--- src/rtl/msb_word_serializer.sv ---
// MSB-first parallel-to-serial converter with valid/ready on both sides and
// sof/eof markers framing each word on the serial stream.
module msb_word_serializer #(
   parameter int WIDTH = 8
) (
   input  logic             clk,
   input  logic             resetn,
   input  logic             in_valid,
   output logic             in_ready,
   input  logic [WIDTH-1:0] in_data,
   input  logic             out_ready,
   output logic             dout,
   output logic             dout_valid,
   output logic             sof,
   output logic             eof
);

   localparam int CNT_W = (WIDTH > 1) ? $clog2(WIDTH) : 1;
   localparam logic [CNT_W-1:0] LAST_IDX = CNT_W'(WIDTH - 1);

   typedef enum logic [0:0] {
      ST_IDLE  = 1'b0,
      ST_SHIFT = 1'b1
   } state_t;

   state_t             r_state;
   logic [WIDTH-1:0]   r_shreg;
   logic [CNT_W-1:0]   r_cnt;

   state_t             w_state_nxt;
   logic [WIDTH-1:0]   w_shreg_nxt;
   logic [CNT_W-1:0]   w_cnt_nxt;
   logic               w_busy;
   logic               w_eof;
   logic               w_accept;
   logic               w_xfer;

   assign w_busy     = (r_state == ST_SHIFT);
   assign w_eof      = w_busy && (r_cnt == LAST_IDX);
   // in_ready must never look at in_valid, so the upstream handshake has no loop
   assign in_ready   = (r_state == ST_IDLE) || (w_eof && out_ready);
   assign w_accept   = in_valid && in_ready;
   assign w_xfer     = w_busy && out_ready;

   assign dout_valid = w_busy;
   assign dout       = w_busy ? r_shreg[WIDTH-1] : 1'b0;
   assign sof        = w_busy && (r_cnt == {CNT_W{1'b0}});
   assign eof        = w_eof;

   // Next-state: load on accept, shift on transfer, hold on stall.
   always_comb begin
      w_state_nxt = r_state;
      w_shreg_nxt = r_shreg;
      w_cnt_nxt   = r_cnt;
      case (r_state)
         ST_IDLE: begin
            if (w_accept) begin
               w_state_nxt = ST_SHIFT;
               w_shreg_nxt = in_data;
               w_cnt_nxt   = {CNT_W{1'b0}};
            end else begin
               w_state_nxt = ST_IDLE;
            end
         end
         ST_SHIFT: begin
            if (!w_xfer) begin
               w_state_nxt = ST_SHIFT;
            end else if (!w_eof) begin
               w_shreg_nxt = r_shreg << 1'b1;
               w_cnt_nxt   = r_cnt + CNT_W'(1);
            end else if (w_accept) begin
               // back-to-back reload on the last bit, no bubble
               w_state_nxt = ST_SHIFT;
               w_shreg_nxt = in_data;
               w_cnt_nxt   = {CNT_W{1'b0}};
            end else begin
               w_state_nxt = ST_IDLE;
            end
         end
         default: begin
            w_state_nxt = ST_IDLE;
            w_shreg_nxt = {WIDTH{1'b0}};
            w_cnt_nxt   = {CNT_W{1'b0}};
         end
      endcase
   end

   // State, shift register and bit counter.
   always_ff @(posedge clk or negedge resetn) begin
      if (!resetn) begin
         r_state <= ST_IDLE;
         r_shreg <= {WIDTH{1'b0}};
         r_cnt   <= {CNT_W{1'b0}};
      end else begin
         r_state <= w_state_nxt;
         r_shreg <= w_shreg_nxt;
         r_cnt   <= w_cnt_nxt;
      end
   end

endmodule

--- config.mk ---
export PLATFORM = ihp-sg13g2
export DESIGN_NAME = msb_word_serializer
export DESIGN_NICKNAME = d
export VERILOG_FILES = /design/src/rtl/msb_word_serializer.sv
export SDC_FILE = /design/constraint.sdc
export NUM_CORES = 1
export LEC_CHECK = 0
export ABC_CLOCK_PERIOD_IN_PS = 900
export CELL_PAD_IN_SITES_DETAIL_PLACEMENT = 2
export CELL_PAD_IN_SITES_GLOBAL_PLACEMENT = 2
export CORE_AREA = 20 20 83 86
export CTS_BUF_LIST = sg13g2_buf_2
export CTS_CLUSTER_DIAMETER = 40
export DETAILED_ROUTE_END_ITERATION = 7
export DIE_AREA = 0 0 103 106
export DONT_BUFFER_PORTS = 1
export PLACE_DENSITY_LB_ADDON = 0.2
export SETUP_SLACK_MARGIN = 0.5
export SLEW_MARGIN = 15
export SYNTH_ARGS = -nofsm -noshare
export SYNTH_HDL_FRONTEND = slang
export SYNTH_SLANG_ARGS = --single-unit
--- constraint.sdc ---
create_clock -name clk -period 0.9 [get_ports clk]
set_input_delay 0.18 -clock clk [delete_from_list [all_inputs] [get_ports clk]]
set_output_delay 0.18 -clock clk [all_outputs]
set_load 0.1 [all_outputs]
==> summary.txt, run 1 <==
Place
  • Pre-CTS WS: -32.8 ps
  • Post-DP HPWL: 2060 µm
  • Input/output buffers: 0
  • Gpl congestion: 0.484

Worst hold path
  • Hold Crit Class: primary input to asynchronous set/reset pin

Cells and area
  • Final nets: between 100 and 150
  • Antenna Cells: 0
  • Layout Area Growth over Synthesis: 36.6%
  • Share of cells above drive strength 1: 37.0%
  • Filler cell count: 261

Timing
  • Fin. Hold Viols: 0
  • Max-fanout violation count: 0
  • Max-slew violation count: 0
  • Achievable Freq: roughly 1000 MHz
  • Final Worst Setup Slack: -104 ps
  • # setup viols final: 13
  • Min Tclk post-route: 1000 ps
  • Actual slew at the worst max-slew pin: 128 ps
  • RSZ-0062 raised after global routing: true
  • Final period util: 112%
  • Relative slew slack: between 90% and 100%
  • Clock Skew: 5.65 ps
  • Hold WS: 95.4 ps

Global route
  • First-pass GRT wire length: 4370 µm
  • Antenna violations before repair: 0
  • Remaining Overflow, GRT: 0
  • Largest net degree at the start of global routing: 13
  • Total track usage: 3.80%
  • Number of global-route vias before repair: 640

Synthesis
  • Syn_area_per_cell: 15.6 µm²
  • Synth Register Bits: 12
  • Post-synth cell types: 18
  • Sequential area share after synthesis: 52.2%
  • Mapped Area: 1130 µm²
  • Post-synth net total: between 80 and 90
  • Syn Inst Count: 72
  • Syn. warnings: 1

Routing
  • Routed vias/inst: 5.84
  • WL per Instance: 28.5 µm
  • Residual DRC: 0
  • Aggregate routed wire length: roughly 2800 µm
  • Detailed-route via count: 584
  • Post-DRT Antenna Nets: 0
  • Initial DRC count: 21
  • Drt pass-1 iters: 3

CTS
  • H-tree depth: 1
  • Post-CTS Hold Fix Bufs: 0
  • Sink Count: 12
  • Clock latency on the worst-skew pair: ~170 ps
  • CTS Buffer Depth: 2
  • Cell chosen for the clock root: buf_2
  • CTS Buf Count: 3
  • Worst-path clk slew: 80 ps
  • CTS tree: done

Die
  • Die Ht: 106 µm
  • Tap cell count: 0
  • IO Pins: 17
  • Initial core utilization: 29.9%
  • DIE AREA: 10900 µm²
  • Die Span X: 103 µm
  • Core footprint: 3770 µm²
  • Row count: 16

Setup path
  • CP max FO: 4
  • Crit path capture type: output pin
  • Setup Crit Path Kind: register to output pin
  • Worst EP arrival: 820 ps
  • Flop-to-flop setup slack: -60 ps
  • Critical path required time: around 720 ps
  • CP Launch Point: r_cnt[0]
  • CP startpoint kind: register
  • Worst R2R Start: r_cnt[0]

Power
  • Maximum VDD drop: 10900 µV
  • PwrDens: around 1700 nW/µm²
  • Lkg Pwr: 147 nW

Run status
  • Failing checks: negative setup slack
  • Status: complete, but fails checks

Flow run
  • Max-Cap Viols: 0
[cell usage after synthesis]
cell	instances	area, µm²
mux2_1	1	18.1
xor2_1	1	14.5
nor2b_1	5	45.4
o21ai_1	5	45.4
a22oi_1	1	10.8
nor3_1	5	45.4
and4_1	1	14.5
nand3_1	5	45.4
and2_1	1	9.07
nand2b_1	6	54.4
buf_2	1	9.07
dfrbpq_1	12	588
buf_1	1	7.26
nand2_1	8	58.1
inv_1	3	16.3
xnor2_1	1	14.5
nor2_1	9	65.3
nand4_1	6	65.3
[critical path, cell delays in order (launching register included)]
cell and delay [ps]:
dfrbpq_2 210, nand3_1 130, buf_2 120, nor2_2 70, buf_8 120
[sequential cells by signal (all words and copies together), names as in the netlist]
signal,flops
dout_valid,1
r_shreg,8
r_cnt,3
[what timing repair did]
item                       CTS  global route
pin swaps                   10             6
setup buffers                9             5
gates resized for setup      6            10
setup endpoints to repair   17            17
[path summary, 6_finish.rpt]
check / cells past startpoint / endpoint
worst min register to register: 2 / r_shreg[0]
worst max-delay path: 4 / eof
max in group asynchronous: 0 / r_shreg[0]
worst min-delay path: 0 / r_shreg[3]
worst max register to register: 6 / r_shreg[2]
min in group clk: 2 / r_shreg[0]
[cell type report]
| type | instances | area [µm²] | share of cell area (%) |
|---|---|---|---|
| inverter | 3 | 16.3 | 1.06 |
| sequential | 12 | 595 | 38.7 |
| multi-input combinational | 55 | 570 | 37.0 |
| timing repair buffer | 26 | 321 | 20.9 |
| clock buffer | 4 | 36.3 | 2.36 |
[where the power goes]
group	switching [W]	internal [W]
combinational	0.000678	0.000573
sequential	0.0000990	0.00102
clock	0.000116	0.0000880
[cell families (layout without fill, tap and decap cells)]
logic type | count (synthesis) | count (layout) | share of synthesized area, %
simple gates | 46 | 46 | 35.7
xor+xnor | 2 | 2 | 2.58
compound gates | 6 | 6 | 4.99
buf+inv | 5 | 33 | 2.90
flops | 12 | 12 | 52.2
mux | 1 | 1 | 1.61
[per-layer routing]
layer | up-vias | part of all wire (%) | wire length (µm) | GRT usage (%)
Metal1 | 312 | - | - | -
Metal2 | 268 | 52 | 1490 | 9.06
Metal3 | 4 | 48 | 1360 | 6.48
Metal4 | 0 | 0.25 | 7 | 0
Metal5 | - | 0 | 0 | 0
[placed cells by master, fill, tap and decap left out, drive strengths merged]
cell,count
a22oi,1
and2,1
and4,1
buf,30
dfrbpq,12
inv,3
mux2,1
nand2,8
nand2b,6
nand3,5
nand4,6
nor2,9
nor2b,5
nor3,5
o21ai,5
xnor2,1
xor2,1
[metrics by stage]
stage	setup TNS, ps	area (µm²)	total power (W)	util, %	instances
6_report	-563	1540	0.00257	40.8	100
3_5_place_dp	-132	1330	0.00219	35.3	82
3_3_place_gp	-111	1330	0.00217	35.3	82
2_1_floorplan	-1530	1180	0.00180	-	72
4_1_cts	-412	1460	0.00248	38.6	95
5_1_grt	-1430	1540	0.00270	40.8	100
No activity file was read; power rests on OpenSTA's default activity.
==> run 2, diff against run 1 <==
Settings changed: BUFFER_PORTS_ARGS set to -buffer_cell sg13g2_buf_2, CTS_CLUSTER_DIAMETER 40 to unset, DONT_BUFFER_PORTS 1 to unset.
==> summary.txt, run 2 (synthesis results as in run 1) <==
Flow run
  • Max-Cap Viols: 0 (unchanged)

Routing
  • Aggregate routed wire length: 3690 µm (+30%)
  • Initial DRC count: 42 (+100%)
  • Residual DRC: 0 (unchanged)
  • Drt pass-1 iters: 4 (+1)
  • Routed vias/inst: 5.94 (+1.6%)
  • Post-DRT Antenna Nets: 0 (unchanged)
  • WL per Instance: 29.5 µm (+3.7%)
  • Detailed-route via count: 742 (+27%)

Run status
  • Failing checks: negative setup slack
  • Status: complete, but fails checks

Cells and area
  • Filler cell count: 245 (-6.1%)
  • Antenna Cells: 0 (unchanged)
  • Layout Area Growth over Synthesis: 75.0%
  • Area of the multi-input gates: 581 µm² (+1.9%)
  • Commonest non-fill, non-tap cell in the layout: buf_2
  • Final nets: 138 (+22%)
  • Number of flip-flops in the largest register: 8 (unchanged)
  • Biggest register: r_shreg
  • Most frequent cells in the layout: buf_2, buf_1, nor2_1, buf_8, dfrbpq_1
  • Register Area: 595 µm² (unchanged)
  • Final instance area: 1970 µm² (+28%)
  • Share of cells above drive strength 1: 48.8% (+12 points)

Die
  • DIE AREA: 10900 µm² (unchanged)
  • Core footprint: 3770 µm² (unchanged)
  • Tap cell count: 0 (unchanged)
  • Row count: 16 (unchanged)
  • Initial core utilization: 29.9% (unchanged)
  • IO Pins: 17 (unchanged)
  • Die Span X: 103 µm (unchanged)
  • Die Ht: 106 µm (unchanged)

Power
  • Lkg Pwr: 128 nW (-13%)
  • Total design power: 0.00305 W (+19%)
  • PwrDens: 1550 nW/µm² (-7.4%)
  • Maximum VDD drop: 13000 µV (+19%)

Setup path
  • CP max-delay cell: dfrbpq_2
  • Flop-to-flop setup slack: -160 ps (-100 ps)
  • Worst path bufs/invs: 2 (unchanged)
  • Top delay family on crit path: simple AND/OR/NAND/NOR gates
  • Crit path capture type: output pin
  • CP Launch Point: r_cnt[2]
  • CP peak stage delay: 220 ps (about the same)
  • Worst EP arrival: 900 ps (+80 ps)
  • Worst R2R Start: r_cnt[2]
  • CP max FO: 2 (-2)
  • Reg2Reg Depth: 7 (+1)
  • Worst r2r dst: r_shreg[1]
  • WP depth: 4 (unchanged)
  • CP Capture Point: eof
  • Crit path cell chain: nand3_1, buf_2, nor2_2, buf_16
  • Critical path required time: 720 ps (about the same)
  • Setup Crit Path Kind: register to output pin
  • CP startpoint kind: register

CTS
  • Cell chosen for the clock root: buf_2
  • Sink Count: 12 (unchanged)
  • Worst-path clk slew: 80 ps (about the same)
  • Clock latency on the worst-skew pair: 180 ps (about the same)
  • CTS Buffer Depth: 2 (unchanged)
  • CTS tree: done
  • H-tree depth: 1 (unchanged)
  • CTS Buf Count: 3 (unchanged)

Worst hold path
  • Hold Crit Class: primary input to register

Timing
  • RSZ-0062 raised after global routing: true
  • Max-fanout violation count: 0 (unchanged)
  • # setup viols final: 14 (+1)
  • Achievable Freq: 928 MHz (-6.8%)
  • Fin. Hold Viols: 0 (unchanged)
  • Final period util: 120% (+8.2 points)
  • Actual slew at the worst max-slew pin: 168 ps (+40.1 ps)
  • Relative slew slack: 93.3% (-1.6 points)
  • Clock Skew: 1.47 ps (-4.18 ps)
  • Hold WS: 171 ps (+76.0 ps)
  • Min Tclk post-route: 1080 ps (+73.4 ps)
  • Final Worst Setup Slack: -177 ps (-73.4 ps)
  • Max-slew violation count: 0 (unchanged)

Place
  • Placed inst area: 1580 µm² (+19%)
  • Post-DP HPWL: 2140 µm (+3.5%)
  • Input/output buffers: 16 (+16)
  • Pre-CTS WS: -15.8 ps (+17.0 ps)
  • Gpl congestion: 0.478 (-1.4%)

Global route
  • Remaining Overflow, GRT: 0 (unchanged)
  • First-pass GRT wire length: 5220 µm (+19%)
  • Largest net degree at the start of global routing: 8 (-5)
  • Total track usage: 4.51% (+0.71 points)
  • Antenna violations before repair: 0 (unchanged)
  • Number of global-route vias before repair: 761 (+19%)
run 2: metal layers:
| layer | vias to the layer above | global-route usage (%) | routed length (µm) |
|---|---|---|---|
| Metal4 | 0 | 0 | 30 |
| Metal5 | - | 0 | 0 |
| Metal1 | 363 | - | - |
| Metal2 | 373 | 11.6 | 2080 |
| Metal3 | 6 | 7.08 | 1580 |
run 2: repair_timing:
action                                  4_1_cts  5_1_grt
endpoints found under the setup margin       24       17
hold buffers                                  0        0
pin swaps                                    12        5
cloned                                        0        0
setup buffers                                14        5
gates resized for setup                      21       15
run 2: where the power goes:
part           switching (W)  internal, W  total (W)
registers           0.000101      0.00101    0.00111
logic               0.000813     0.000908    0.00172
clock network       0.000129    0.0000883   0.000217
run 2: layout make-up:
class | instances | area share [%]
clock buffer | 4 | 1.84
timing repair buffer | 51 | 37.7
multi-input combinational | 55 | 29.4
sequential | 12 | 30.2
inverter | 3 | 0.828
run 2: how the worst min path moves through the flow:
stage            endpoint  depth (start not counted)  startpoint  slack [ps]
2_1_floorplan  r_shreg[0]                          2  r_shreg[0]         270
3_5_place_dp   r_shreg[3]                          2  r_shreg[3]         300
5_1_grt        r_shreg[4]                          3  in_data[4]         190
4_1_cts        r_shreg[0]                          3  in_data[0]         180
6_report       r_shreg[0]                          3  in_data[0]         170
3_3_place_gp   r_shreg[0]                          2  r_shreg[0]         290
run 2: per-stage QoR:
stage / TNS [ps] / cells / utilization (%)
finish: -1960 / 125 / 52.3
global route: -2930 / 125 / 52.3
detailed placement: -36.0 / 102 / 41.9
floorplan: -1530 / 72 / -
CTS: -892 / 120 / 49.4
global placement: -6.52 / 102 / 41.9
run 2: worst reg2reg max path, delay by kind of cell (launching register included):
| family | cells | stage delay (ps) |
|---|---|---|
| AO/OA/AOI/OAI | 1 | 130 |
| buffers and inverters | 3 | 360 |
| flip-flops | 1 | 220 |
| AND/OR/NAND/NOR | 3 | 240 |
==> run 3, diff against run 2 <==
Settings changed: SKIP_CTS_REPAIR_TIMING set to 1.
==> summary.txt, run 3 (synthesis results as in run 1) <==
Place
  • Post-DP HPWL: 2140 µm (unchanged)
  • Gpl congestion: 0.478 (unchanged)
  • Placed inst area: 1580 µm² (unchanged)
  • Input/output buffers: 16 (unchanged)

Timing
  • Setup TNS: -896 ps (+1060 ps)
  • Final period util: 115% (-5.2 points)
  • Relative slew slack: 93.3% (about the same)
  • Min Tclk post-route: 1030 ps (-46.6 ps)
  • RSZ-0062 raised after global routing: true
  • # setup viols final: 13 (-1)
  • Clock Skew: 15.3 ps (+13.8 ps)
  • Achievable Freq: 970 MHz (+4.5%)
  • Final Worst Setup Slack: -131 ps (+46.6 ps)
  • Fin. Hold Viols: 0 (unchanged)
  • Actual slew at the worst max-slew pin: 167 ps (-0.899 ps)
  • Max-slew violation count: 0 (unchanged)
  • Max-fanout violation count: 0 (unchanged)

Run status
  • Failing checks: negative setup slack
  • Status: complete, but fails checks

CTS
  • CTS Buffer Depth: 2 (unchanged)
  • Clock latency on the worst-skew pair: 180 ps (about the same)
  • H-tree depth: 1 (unchanged)
  • CTS Buf Count: 3 (unchanged)
  • Sink Count: 12 (unchanged)
  • Worst-path clk slew: 90 ps (about the same)
  • Cell chosen for the clock root: buf_2
  • CTS tree: done

Cells and area
  • Biggest register: r_shreg
  • Commonest non-fill, non-tap cell in the layout: buf_1
  • Final instance area: 1880 µm² (-4.6%)
  • Layout Area Growth over Synthesis: 67.0%
  • Antenna Cells: 0 (unchanged)
  • Share of cells above drive strength 1: 40.8% (-8.0 points)
  • Layout Utilization: 49.9% (-2.4 points)
  • Number of flip-flops in the largest register: 8 (unchanged)
  • Most frequent cells in the layout: buf_1, buf_2, nor2_1, dfrbpq_1
  • Final nets: 133 (-3.6%)

Setup path
  • CP max-delay cell: dfrbpq_2
  • CP peak stage delay: 210 ps (about the same)
  • CP startpoint kind: register
  • Crit path capture type: output pin
  • Worst EP arrival: 850 ps (-50 ps)
  • Reg2Reg Depth: 7 (unchanged)
  • Crit path cell chain: buf_8, nand2b_2, nor3_2, buf_16
  • Critical path required time: 720 ps (about the same)
  • Setup Crit Path Kind: register to output pin
  • CP max FO: 3 (+1)

Die
  • Tap cell count: 0 (unchanged)
  • Row count: 16 (unchanged)
  • IO Pins: 17 (unchanged)
  • Core footprint: 3770 µm² (unchanged)
  • Die Ht: 106 µm (unchanged)
  • DIE AREA: 10900 µm² (unchanged)
  • Initial core utilization: 29.9% (unchanged)
  • Die Span X: 103 µm (unchanged)

Routing
  • Post-DRT Antenna Nets: 0 (unchanged)
  • Initial DRC count: 43 (+2.4%)
  • Drt pass-1 iters: 4 (unchanged)
  • Residual DRC: 0 (unchanged)
  • Routed vias/inst: 5.76 (-3.0%)
  • WL per Instance: 28.1 µm (-4.8%)
  • Aggregate routed wire length: 3380 µm (-8.6%)
  • Detailed-route via count: 691 (-6.9%)

Global route
  • Total track usage: 3.76% (-0.75 points)
  • Largest net degree at the start of global routing: 9 (+1)
  • First-pass GRT wire length: 4380 µm (-16%)
  • Remaining Overflow, GRT: 0 (unchanged)
  • Number of global-route vias before repair: 657 (-14%)
  • Antenna violations before repair: 0 (unchanged)

Power
  • Lkg Pwr: 132 nW (+3.1%)
  • PwrDens: 1530 nW/µm² (-0.99%)
  • Maximum VDD drop: 13600 µV (+5.2%)
  • Total design power: 0.00288 W (-5.5%)

Worst hold path
  • Worst Hold Path Cells: 3 (unchanged)
  • Hold Crit Class: primary input to register

Flow run
  • Max-Cap Viols: 0 (unchanged)
==> run 3: final timing paths <==
kind                            slack (ps)         end       start
worst max-delay path                  -130         sof    r_cnt[2]
worst min-delay path                   170  r_shreg[5]  in_data[5]
worst max register to register        -100  r_shreg[2]    r_cnt[2]
worst min register to register         320  r_shreg[0]  r_shreg[0]
max in group asynchronous              530  dout_valid      resetn
min in group asynchronous              240  r_shreg[4]      resetn
==> run 3: power breakdown <==
part | switching, W | internal, W | total, W
sequential | 0.0000951 | 0.00101 | 0.00111
combinational | 0.000766 | 0.000788 | 0.00155
clock | 0.000132 | 0.0000884 | 0.000221
==> run 3: area by class of cell <==
| type | instances | area (µm²) |
|---|---|---|
| inverter | 3 | 16.3 |
| fill | 247 | 1890 |
| clock buffer | 4 | 36.3 |
| multi-input combinational | 55 | 566 |
| timing repair buffer | 46 | 668 |
| sequential | 12 | 595 |
==> run 3: critical path, delay by kind of cell, from the launching register on <==
family	cells	cell delay [ps]
AND/OR/NAND/NOR	2	260
flip-flops	1	210
buffers and inverters	2	210
==> run 3: per-layer routing <==
layer,share of wire [%],routed length (µm),up-vias,GRT usage [%]
Metal5,0,0,-,0
Metal4,4.0,135,0,0
Metal3,44,1480,16,6.29
Metal2,52,1760,323,9.15
Metal1,-,-,352,-
==> run 3: stage by stage <==
stage                     cells  setup WS, ps  hold slack, ps
after floorplan              72          -357             270
after global placement      102         -5.28             287
after detailed placement    102         -15.8             297
after CTS                   106          -218             182
after global routing        120          -203             165
final                       120          -131             168
